**config.mk**
```make
export PLATFORM = ihp-sg13g2
export DESIGN_NAME = f4_ram_reader
export DESIGN_NICKNAME = d
export VERILOG_FILES = /design/src/rtl/f4_ram_reader.sv
export SDC_FILE = /design/constraint.sdc
export NUM_CORES = 1
export LEC_CHECK = 0
export BUFFER_PORTS_ARGS = -buffer_cell sg13g2_buf_2
export CAP_MARGIN = 20
export CORE_MARGIN = 20
export CORE_UTILIZATION = 45
export DETAILED_ROUTE_END_ITERATION = 12
export PLACE_DENSITY = 0.69
export SLEW_MARGIN = 20
export SYNTH_ARGS = -nofsm -noshare
export SYNTH_HDL_FRONTEND = slang
export SYNTH_SLANG_ARGS = --single-unit
```
**constraint.sdc**
```tcl
create_clock -name clk -period 1.92 [get_ports clk]
set_input_delay 0.192 -clock clk [delete_from_list [all_inputs] [get_ports clk]]
set_output_delay 0.192 -clock clk [all_outputs]
set_load 0.03 [all_outputs]
```
**src/rtl/f4_ram_reader.sv**
```systemverilog
// f4_ram_reader: walks the F4 feature-map RAM and serialises each 16-channel word
// into a 16-bit valid/ready stream tagged with its flattened index.
module f4_ram_reader #(
  parameter int DEPTH  = 25,
  parameter int ADDR_W = 7,
  parameter int IDX_W  = 9
) (
  input  logic              clk,
  input  logic              rst_n,
  input  logic              start,
  output logic              busy,
  output logic              done,
  output logic [ADDR_W-1:0] f4_raddr,
  input  logic [15:0]       f4_1_rdata,
  input  logic [15:0]       f4_2_rdata,
  input  logic [15:0]       f4_3_rdata,
  input  logic [15:0]       f4_4_rdata,
  input  logic [15:0]       f4_5_rdata,
  input  logic [15:0]       f4_6_rdata,
  input  logic [15:0]       f4_7_rdata,
  input  logic [15:0]       f4_8_rdata,
  input  logic [15:0]       f4_9_rdata,
  input  logic [15:0]       f4_10_rdata,
  input  logic [15:0]       f4_11_rdata,
  input  logic [15:0]       f4_12_rdata,
  input  logic [15:0]       f4_13_rdata,
  input  logic [15:0]       f4_14_rdata,
  input  logic [15:0]       f4_15_rdata,
  input  logic [15:0]       f4_16_rdata,
  output logic [15:0]       fc_data,
  output logic [IDX_W-1:0]  fc_index,
  output logic              fc_last,
  output logic              fc_valid,
  input  logic              fc_ready
);
  typedef enum logic [2:0] {IDLE, REQ, CAPT, SEND, DONE} state_t;
  localparam logic [ADDR_W-1:0] LAST_ADDR = ADDR_W'(DEPTH - 1);
  state_t            state_q, state_d;
  logic [ADDR_W-1:0] addr_q, addr_d;
  logic [3:0]        ch_q, ch_d;
  logic [255:0]      word_q, word_d;
  logic [255:0]      rdata_all;
  logic              busy_q, busy_d, done_q, done_d;
  logic              fc_valid_q, fc_valid_d, fc_last_q, fc_last_d;
  logic [15:0]       fc_data_q, fc_data_d;
  logic [IDX_W-1:0]  fc_index_q, fc_index_d;
  // channel 1 occupies the least significant slice
  assign rdata_all = {f4_16_rdata, f4_15_rdata, f4_14_rdata, f4_13_rdata,
                      f4_12_rdata, f4_11_rdata, f4_10_rdata, f4_9_rdata,
                      f4_8_rdata,  f4_7_rdata,  f4_6_rdata,  f4_5_rdata,
                      f4_4_rdata,  f4_3_rdata,  f4_2_rdata,  f4_1_rdata};
  always_comb begin
    state_d = state_q;
    addr_d  = addr_q;
    ch_d    = ch_q;
    word_d  = word_q;
    case (state_q)
      IDLE: if (start) begin
        state_d = REQ;
        addr_d  = '0;
        ch_d    = '0;
      end
      REQ:  state_d = CAPT;
      CAPT: begin
        word_d  = rdata_all;
        state_d = SEND;
      end
      SEND: if (fc_valid_q && fc_ready) begin
        if (ch_q != 4'd15) ch_d = ch_q + 4'd1;
        else if (addr_q != LAST_ADDR) begin
          addr_d  = addr_q + 1'b1;
          ch_d    = '0;
          state_d = REQ;
        end else state_d = DONE;
      end
      DONE:    state_d = IDLE;
      default: state_d = IDLE;
    endcase
    // outputs are computed from the next state so they leave the flops aligned with it
    busy_d     = state_d != IDLE;
    done_d     = state_d == DONE;
    fc_valid_d = state_d == SEND;
    fc_data_d  = fc_valid_d ? word_d[{ch_d, 4'b0} +: 16] : '0;
    fc_index_d = fc_valid_d ? (IDX_W'(addr_d) << 4) | IDX_W'(ch_d) : '0;
    fc_last_d  = fc_valid_d && addr_d == LAST_ADDR && ch_d == 4'd15;
  end
  always_ff @(posedge clk or negedge rst_n) begin
    if (!rst_n) begin
      state_q    <= IDLE;
      addr_q     <= '0;
      ch_q       <= '0;
      word_q     <= '0;
      busy_q     <= 1'b0;
      done_q     <= 1'b0;
      fc_valid_q <= 1'b0;
      fc_last_q  <= 1'b0;
      fc_data_q  <= '0;
      fc_index_q <= '0;
    end else begin
      state_q    <= state_d;
      addr_q     <= addr_d;
      ch_q       <= ch_d;
      word_q     <= word_d;
      busy_q     <= busy_d;
      done_q     <= done_d;
      fc_valid_q <= fc_valid_d;
      fc_last_q  <= fc_last_d;
      fc_data_q  <= fc_data_d;
      fc_index_q <= fc_index_d;
    end
  end
  assign busy     = busy_q;
  assign done     = done_q;
  assign f4_raddr = addr_q;
  assign fc_valid = fc_valid_q;
  assign fc_last  = fc_last_q;
  assign fc_data  = fc_data_q;
  assign fc_index = fc_index_q;
endmodule

```
Yosys cells after proc, flatten, opt, wreduce, memory -nomap -nowiden
Cells that the tools add are included.
{"block": "op_classes", "n_reduce_logical": 5, "eq_ne": 9, "n_bitwise": 1, "add_sub_neg": 2, "shift": 1, "muxes": 18}
{"cell": "$mux 256", "n": 1}
{"cell": "$shiftx 256x9->16", "n": 1}
{"cell": "$mux 7", "n": 4}
{"cell": "$mux 16", "n": 1}
{"cell": "$mux 4", "n": 4}
{"cell": "$pmux 7 s2", "n": 1}
{"cell": "$mux 3", "n": 4}
{"cell": "$pmux 3 s4", "n": 1}
{"cell": "$eq 3x2->1 const B", "n": 3}
{"cell": "$mux 9", "n": 1}
{"cell": "$or 9x4->9", "n": 1}
{"cell": "$pmux 4 s2", "n": 1}
{"cell": "$add 7x1->7 const B", "n": 1}
{"cell": "$eq 7x5->1 const B", "n": 1}
{"cell": "$ne 7x5->1 const B", "n": 1}
{"cell": "$add 4x1->4 const B", "n": 1}
{"cell": "$eq 4x4->1 const B", "n": 1}
{"cell": "$ne 4x4->1 const B", "n": 1}
{"cell": "$eq 3x1->1 const B", "n": 1}
{"cell": "$eq 3x3->1 const B", "n": 1}
{"cell": "$logic_and 1x1->1", "n": 3}
{"cell": "$logic_not 3->1", "n": 1}
{"cell": "$reduce_bool 3->1", "n": 1}
{"block": "word_totals", "register_bits": 299, "elab_cells": 46, "input_bits": 260, "out_inout_bits": 36}

Depth between registers and ports, before layout
Gate-level depths: netlist of the first run.
{"block": "depth", "word_depth": 8, "depth_mapped": 14, "depth_no_buf": 9}

Least setup slack after synthesis of the first run
Ideal clock, no wire load.
{"block": "synth_path", "path_type": "register to register", "from": "reg done (netlist name)", "to": "reg fc_data_q[14] (netlist: fc_data[14])", "required_time_ps": 1787, "path_buffers": 6, "slack_ps": 259, "setup_ps": 133, "stages_incl_launch_ff": 14, "t_arrival_ps": 1528, "cell_sequence": "dfrbpq_1 buf_2 nand3b_1 buf_2 buf_4 nor4_1 a221oi_1 buf_1 nand2_2 buf_8 buf_4 mux2_1 a22oi_1 nand4_1"}
{"element": "end signal, assigned", "line_no": "108", "rtl": "fc_data_q <= fc_data_d;"}
{"element": "end, declared", "line_no": "45", "rtl": "logic [15:0] fc_data_q, fc_data_d;"}

==> run summary, run 1 <==
Outcome = finished clean
CP Class = reg2reg
WL Metal4 = 1210 um
CTS Root Cell = buf_8
First-pass GRT wire length = 83300 um
Pre-CTS setup slack = -0.0834 ns
Sequential power share = 47.4%
DRT antenna net count = 0
CP most frequent cell = buf_2
Actual slew at the worst max-slew pin = 0.263 ns
# Taps = 0
Top cell type's share of synthesized area = 59.3%
PD cells = 629 nW/um^2
Worst-path clk slew = 0.03 ns
Worst hold margin = 0.0667 ns
Crit. End Element = flop
Period utilization = 95.7%
Area Growth Syn to Fin = 24.3%
Synthesized flop and latch total = 298
Site Rows = 61
R2R Path Start = done
Pwr Total = 19.2 mW
I/O Buffers = 295
Clk pwr share = 27.3%
Worst-Skew Late Latency = 0.31 ns
Share of cells above drive strength 1 = 30.7%
CP max-delay cell = dfrbpq_1
Ys Warns = 1
Initial antenna violation count = 0
Final non-filler cell total = 1460
Peak VDD IR = 0.0157 V
Gpl congestion = 0.589
CTS Buf Count = 47
Normalized max-slew margin = 89.5%
I/O pin count = 296
Library cells used by synthesis = 32
Total global-route track usage = 9.91%
Routed wire length = 58500 um
Width of the die = 274 um
Max-cap viol count = 0
Maximum level of the CTS H-tree = 3
Switching Fraction = 23.0%
Ranking of synthesized cells by area = dfrbpq_1, mux2_1, a22oi_1
Setup Skew = 0.00844 ns
Leading cell type by number of instances after synthesis = mux2_1
Post-Place Cells = 1389
CORE AREA = 53900 sq um
CP Data Required Time = 2.10 ns
Hold WC Path Type = in2reg
Mean Syn Cell Area = 25.3 sq um
CP peak stage delay = 0.18 ns
Pint = 14.8 mW
Arrival @ worst endpoint = 2.02 ns
Fmax = 544 MHz
DR WL/cell = 40.1 um
P_sw = 4.42 mW
CTS tree = built
Hold path startpoint = start
Global route overflow = 0
Critical Path Fanout Max = 8
Wl on Metal2 = 29300 um
Top cells by count, synth = mux2_1, dfrbpq_1, a22oi_1
DRT iter0 DRCs = 340
Metal3 wire length = 28000 um
Initial Utilization = 45.7%
Remaining DRCs = 0
Vias = 9419
Max-fanout violation count = 0
Gate Count Post-Synth = 975
Finish-stage setup viols = 0
TritonRoute pass-1 iters = 4
Syn nets = 1235
Hpwl dp = 47700 um
Seq/Total Area, Yosys = 59.3%
Gate power share = 25.3%
Most used DFF post-synth = dfrbpq_1
Clock buffer depth = 3
Vias/cell = 6.45
Die Y = 274 um
Crit-path cells = buf_2, nor2b_2, a22oi_1, a221oi_1, buf_2, buf_1, buf_2, buf_1, a21o_1, nand4_1, and2_1, nand4_1
Final worst setup slack = 0.0828 ns
FF-to-FF path depth = 12
Total die area = 75000 sq um
Critical Path Start = done
Area leader, netlist = dfrbpq_1
Clk sinks = 298
Final Max Slew Viols = 0
N_diodes = 0
Min Clock Period, post-route = 1.84 ns
Number of global-route vias before repair = 10500
CP startpoint kind = flop
Largest net degree at the start of global routing = 9
Synthesized area = 24600 sq um
Hold path cells = 3
Hold_buf cts = 0
Leak = 1710 nW
Final #Nets = 1719
Hold violation count in the final report = 0
## metal layers
layer,share of wire (%),up-vias,global-route usage [%]
Metal5,0.032,-,0
Metal4,2.1,2,0.142
Metal3,48,120,17.3
Metal2,50,4514,22.8
Metal1,-,4783,-
## registers in the layout (all words and copies together), names as in the netlist, 2 cells and up
signal    cells
fc_data      16
ch_q          4
f4_raddr      7
word_q      256
state_q       2
fc_index      9
## per-stage QoR
stage / instance area, sq um / utilization [%] / TNS, ns
after global placement: 28200 / 52.3 / -0.0866
after CTS: 30300 / 56.2 / 0
after detailed placement: 28200 / 52.3 / -0.321
final: 30600 / 56.8 / 0
after global routing: 30600 / 56.8 / -0.133
after floorplan: 24600 / - / 0
## cells in the final DEF (no fill, tap or decap), types with 2 or more instances in the layout
cell	n
nor3_2	4
buf_1	135
nor2_2	3
o21ai_1	8
nand3_1	5
or3_1	2
nand2_2	3
nand3b_1	12
or2_1	3
nand4_1	30
nand2_1	8
a221oi_1	4
and3_1	4
inv_1	17
buf_16	41
and4_1	2
dfrbpq_1	297
buf_8	29
nand2b_1	4
a21oi_1	6
nor2b_2	2
nor4_2	5
and2_1	10
buf_4	11
mux2_1	375
nor2_1	11
a21o_1	12
and2_2	4
a22oi_1	63
nor3_1	3
buf_2	343
## final cells by class
| type | count | area, sq um |
|---|---|---|
| Timing Repair Buffer | 509 | 4720 |
| Fill cell | 2692 | 23300 |
| Sequential cell | 298 | 14600 |
| Multi-Input combinational cell | 585 | 9110 |
| Clock buffer | 50 | 2070 |
| Inverter | 18 | 99.8 |
## power groups by stage
stage | combinational (mW) | clock, mW | sequential, mW
after CTS | 4.59 | 5.28 | 9.13
after global routing | 5.21 | 5.48 | 9.16
final | 4.87 | 5.26 | 9.13
after floorplan | 2.89 | 0 | 9.33
after detailed placement | 4.55 | 0 | 9.18
after global placement | 4.49 | 0 | 9.18
## path summary, 6_finish.rpt
check | endpoint | slack (ns)
min | busy | 0.07
max reg2reg | fc_data[8] | 0.08
max | fc_data[8] | 0.08
min reg2reg | word_q[152] | 0.32
min in group asynchronous | word_q[184] | 0.16
max in group asynchronous | word_q[105] | 1.04
## cell families after synthesis
logic type	after synthesis	share of synthesized area, %
buf+inv	92	3.87
xor+xnor	1	0.0590
mux	375	27.6
simple gates	115	4.94
flops	298	59.3
compound gates	94	4.20
## what timing repair did
item                       CTS  global route
setup endpoints to repair    9            16
gates resized for setup      2            39
cloned                       0             0
setup buffers                5            17
pin swaps                    6            31
## worst max-delay path: cells and delay by family (launching register included)
| family | cells | cell delay, ns |
|---|---|---|
| AND/OR/NAND/NOR | 4 | 0.38 |
| AO/OA/AOI/OAI | 3 | 0.44 |
| flip-flops | 1 | 0.18 |
| buffers and inverters | 5 | 0.71 |
Note: power is estimated with default switching activity, not from simulation.
==> inputs of run 2 (changes only) <==
--- a/config.mk
+++ b/config.mk
@@ -10,7 +10,8 @@
 export CORE_MARGIN = 20
 export CORE_UTILIZATION = 45
 export DETAILED_ROUTE_END_ITERATION = 12
-export PLACE_DENSITY = 0.69
+export GPL_ROUTABILITY_DRIVEN = 1
+export PLACE_DENSITY = 0.72
 export SLEW_MARGIN = 20
 export SYNTH_ARGS = -nofsm -noshare
 export SYNTH_HDL_FRONTEND = slang
==> constraint.sdc (replaced) <==
create_clock -name clk -period 1.6 [get_ports clk]
set_input_delay 0.32 -clock clk [delete_from_list [all_inputs] [get_ports clk]]
set_output_delay 0.32 -clock clk [all_outputs]
set_load 0.03 [all_outputs]
==> run 2 against run 1 <==
Net effect: the flow now finishes with violations (negative setup slack); design area grew 4.7%; sequential power rose by 19%; power rose by 24%; clock skew is 0.0018 ns higher; combinational power increased by 35%; final cell count up 6.3%; hold slack gained 0.15 ns; via count rose by 3.0%; highest routed layer unchanged.
==> run summary, run 2 (synthesized netlist as in run 1, its figures left out) <==
CP peak stage delay = 0.20 ns
CORE AREA = 53900 sq um
Bufs and invs on worst path = 5
Die Y = 274 um
I/O pin count = 296
Wl on Metal2 = 30500 um
Total global-route track usage = 10.1%
Period utilization = 108%
DRT iter0 DRCs = 471
N_diodes = 0
Initial antenna violation count = 0
Vias/cell = 6.25
Worst hold margin = 0.219 ns
CP max-delay cell = dfrbpq_2
Metal3 Use GR = 16.8%
Critical Path Fanout Max = 7
Failing checks = negative setup slack
CP Data Required Time = 1.77 ns
Grt Metal4 use = 0.461%
Gpl congestion = 0.588
CP most frequent cell = buf_4
Final worst setup slack = -0.124 ns
Site Rows = 61
Setup Skew = 0.0103 ns
Outcome = finished, violations left
PD cells = 743 nW/um^2
Commonest non-fill, non-tap cell in the layout = mux2_1
CP Class = reg2reg
Maximum level of the CTS H-tree = 3
CP startpoint kind = flop
Post-Place Cells = 1469
Final Max Slew Viols = 0
Area Growth Syn to Fin = 30.1%
Max-cap viol count = 0
Min Clock Period, post-route = 1.72 ns
TritonRoute pass-1 iters = 4
Largest net degree at the start of global routing = 9
Hold violation count in the final report = 0
Number of global-route vias before repair = 10900
Metal3 wire length = 27300 um
Final non-filler cell total = 1552
Hold WC Path Type = in2reg
Clk sinks = 298
Clock buffer depth = 3
Peak VDD IR = 0.0153 V
Routed wire length = 59500 um
Max-fanout violation count = 0
Global route hottest layer = Metal2
Metal2 usage = 24.0%
Biggest register = word_q
Fmax = 580 MHz
Remaining DRCs = 0
Placed cell area = 29400 sq um
Global route overflow = 0
CTS Root Cell = buf_8
Commonest non-fill, non-tap cells in the layout = mux2_1, buf_2, dfrbpq_1, buf_1, a22oi_1
Finish-stage setup viols = 17
Worst-Skew Late Latency = 0.31 ns
Flop2flop setup slack = -0.12 ns
Normalized max-slew margin = 90.6%
Width of the die = 274 um
Fin Setup TNS = -1.50 ns
Crit-path cells = nand3b_1, buf_4, nor3_2, buf_1, nand2_2, nand2_2, buf_8, buf_4, buf_4, mux2_1, a22oi_1, nand4_1
RSZ-0062 raised after global routing = true
Vias = 9702
# Taps = 0
CTS Buf Count = 47
CTS tree = built
Crit. End Element = flop
Design Area, Final = 32000 sq um
Initial Utilization = 45.7%
Final #Nets = 1811
Crit path max-delay family = buffers and inverters
I/O Buffers = 295
Share of cells above drive strength 1 = 32.8%
Total die area = 75000 sq um
DRT antenna net count = 0
DR WL/cell = 38.4 um
Flip-flop count of the largest register after layout = 256
First-pass GRT wire length = 85700 um
Leak = 1650 nW
Arrival @ worst endpoint = 1.89 ns
Worst-path clk slew = 0.03 ns
Hpwl dp = 48300 um
WL Metal4 = 1790 um
Actual slew at the worst max-slew pin = 0.236 ns
Pwr Total = 23.8 mW
## run 2: what timing repair did
| action | CTS | global route |
|---|---|---|
| gates resized for setup | 32 | 27 |
| setup buffers | 25 | 13 |
| pin swaps | 30 | 31 |
| hold buffers | 0 | 0 |
| setup endpoints to repair | 17 | 17 |
## run 2: layout make-up
class                   count  area (sq um)
multi-input cells         585          9140
clock buffers              50          2070
inverters                  18          99.8
repair buffers            601          6120
fillers                  2636         21900
flip-flops and latches    298         14600
## run 2: per-stage QoR
stage          worst slack [ns]  util [%]
6_report                 -0.124      59.4
4_1_cts                  -0.136      59.0
3_3_place_gp             -0.271      54.4
5_1_grt                  -0.254      59.4
3_5_place_dp             -0.308      54.5
2_1_floorplan           0.00230         -
## run 2: routing by layer
layer	vias up	part of all wire, %
Metal5	-	0.0050
Metal4	2	3.0
Metal3	179	46
Metal2	4541	51
Metal1	4980	-
## run 2: worst paths after layout
check	startpoint	to	cells after the start
hold reg to reg	word_q[251]	word_q[251]	1
hold / removal	f4_12_rdata[1]	word_q[177]	2
setup reg to reg	done	fc_data[11]	12
max in group asynchronous	rst_n	word_q[70]	4
min in group asynchronous	rst_n	word_q[184]	2
setup / recovery	done	fc_data[11]	12
## run 2: report_power, final
group,switching [mW],internal (mW)
clock,2.17,4.12
sequential,0.191,10.7
combinational,3.04,3.53
## run 2: worst reg2reg max path: cells and delay by family, from the launching register on
kind | cells | stage delay [ns]
buffers and inverters | 5 | 0.58
AND/OR/NAND/NOR | 5 | 0.51
flip-flops | 1 | 0.20
multiplexers | 1 | 0.17
AO/OA/AOI/OAI | 1 | 0.14
==> inputs of run 3 (changes only) <==
==> constraint.sdc (replaced) <==
create_clock -name clk -period 1.6 [get_ports clk]
set_input_delay 0.16 -clock clk [delete_from_list [all_inputs] [get_ports clk]]
set_output_delay 0.16 -clock clk [all_outputs]
set_load 0.03 [all_outputs]
==> run 3 against run 2 <==
Net effect: the flow still finishes with violations (negative setup slack); final cell count up 0.13%; worst setup slack worse by 0.15 ns; register-to-register slack worse by 0.15 ns; flip-flop and latch count unchanged; via count up 2.0%; count of clock-buffer cells in the layout unchanged; global-route usage up 0.12 points; wire length up 1.4%; maximum frequency down 7.9%; highest routed layer is now Metal4.
==> run summary, run 3 (synthesized netlist as in run 1, its figures left out) <==
Outcome = finished, violations left
Failing checks = negative setup slack
Flip-flop count of the largest register after layout = 256
Global route overflow = 0
Number of fill cells = 2577
DRT antenna net count = 0
CORE AREA = 53900 sq um
Vias = 9898
Clock buffer depth = 3
CP Class = reg2reg
I/O pin count = 296
N_diodes = 0
Site Rows = 61
Hold path startpoint = f4_12_rdata[3]
Arrival @ worst endpoint = 2.04 ns
Pwr Total = 24.9 mW
Critical Path Fanout Max = 4
Hold path cells = 2
CP most frequent cell = buf_8
I/O Buffers = 295
CP peak stage delay = 0.22 ns
Final Util = 60.4%
Reg area = 14600 sq um
Hpwl dp = 47900 um
Total die area = 75000 sq um
Min-Delay Endpoint = word_q[179]
Final #Nets = 1813
Remaining DRCs = 0
Crit path max-delay family = buffers and inverters
Fmax = 534 MHz
Maximum level of the CTS H-tree = 3
Initial Utilization = 45.7%
RSZ-0062 raised after global routing = true
Leak = 1640 nW
Total global-route track usage = 10.3%
Clk sinks = 298
Peak VDD IR = 0.00860 V
Min Clock Period, post-route = 1.87 ns
CP startpoint kind = flop
Actual slew at the worst max-slew pin = 0.285 ns
Area Growth Syn to Fin = 32.2%
CTS Root Cell = buf_8
Bufs and invs on worst path = 7
Share of cells above drive strength 1 = 33.0%
Commonest non-fill, non-tap cell in the layout = mux2_1
Largest net degree at the start of global routing = 9
Biggest register = word_q
Crit-path cells = buf_8, nor2b_2, a22oi_1, a221oi_1, nand2_2, buf_8, buf_16, buf_1, buf_16, buf_8, buf_2, mux2_1, a22oi_1, nand4_1
Crit. End Element = flop
Hold WC Path Type = in2reg
Commonest non-fill, non-tap cells in the layout = mux2_1, buf_2, dfrbpq_1, buf_1, a22oi_1
Final worst setup slack = -0.272 ns
CP Data Required Time = 1.77 ns
Setup Skew = 0.00580 ns
R2R Path Start = done
FF-to-FF path depth = 14
Vias/cell = 6.37
Period utilization = 117%
Width of the die = 274 um
PD cells = 764 nW/um^2
DR WL/cell = 38.8 um
Normalized max-slew margin = 88.6%
Die Y = 274 um
CTS Buf Count = 47
Critical Path Start = done
R2R Path End = fc_data[14]
Routed wire length = 60400 um
# Taps = 0
Gpl congestion = 0.586
Max-cap viol count = 0
First-pass GRT wire length = 87000 um
Max-fanout violation count = 0
Number of global-route vias before repair = 11100
Initial antenna violation count = 0
CTS tree = built
Worst-Skew Late Latency = 0.31 ns
Final Max Slew Viols = 0
Hold violation count in the final report = 0
Flop2flop setup slack = -0.27 ns
DRT iter0 DRCs = 397
Crit path depth = 14
Worst-path clk slew = 0.03 ns
Multi-input logic area = 9140 sq um
TritonRoute pass-1 iters = 5
CP max-delay cell = a221oi_1
Finish-stage setup viols = 17
==> run 3: cell count changes in the layout (fill, tap and decap cells not counted), moves of 2 or more <==
| cell | change |
|---|---|
| mux2_1 | +7 |
| buf_1 | -7 |
| buf_16 | +13 |
| nor3_2 | +2 |
| nor3_1 | -2 |
| buf_2 | -5 |
| mux2_2 | -7 |
==> run 3: power breakdown <==
group / internal [mW] / total (mW) / switching [mW]
Combinational: 4.34 / 7.62 / 3.28
Clock: 4.12 / 6.32 / 2.20
Sequential: 10.7 / 10.9 / 0.188
==> run 3: worst max path at each step <==
stage,to,slack [ns]
2_1_floorplan,fc_data[14],0.002
3_3_place_gp,fc_data[2],-0.24
3_5_place_dp,fc_data[2],-0.50
4_1_cts,fc_data[2],-0.20
5_1_grt,fc_data[2],-0.40
6_report,fc_data[14],-0.27
==> run 3: through the flow <==
step	hold WS (ns)	area, sq um	setup TNS [ns]	std cells	setup WS [ns]
final	0.0642	32600	-3.47	1554	-0.272
after global routing	0.0257	32600	-5.30	1554	-0.396
after CTS	0.00572	32300	-2.13	1548	-0.199
after detailed placement	0.312	29500	-5.40	1475	-0.496
after global placement	0.311	29500	-2.00	1474	-0.242
after floorplan	0.257	24600	0	975	0.00230
==> run 3: area by class of cell <==
cell class              instances  share of cell area, %
clock buffers                  50                   6.36
repair buffers                603                   20.4
flip-flops and latches        298                   44.9
multi-input cells             585                   28.1
inverters                      18                  0.312
==> run 3: worst reg2reg max path, stage delays in order (launching register included) <==
cell and delay (ns):
dfrbpq_2 0.19, buf_8 0.08, nor2b_2 0.09, a22oi_1 0.13, a221oi_1 0.23, nand2_2 0.16, buf_8 0.12, buf_16 0.08
buf_1 0.10, buf_16 0.09, buf_8 0.07, buf_2 0.07, mux2_1 0.14, a22oi_1 0.09, nand4_1 0.11
==> run 3: layer usage <==
metal	GRT usage [%]	wire length, um
Metal3	17.5	28800
Metal4	0.119	994
Metal5	0	0
Metal2	24.0	30600
==> run 3: timing repair <==
action | CTS | global route
hold buffers | 0 | 1
endpoints found under the setup margin | 17 | 20
setup buffers | 37 | 10
hold endpoints to repair | 0 | 1
gates resized for setup | 60 | 24
pin swaps | 61 | 43
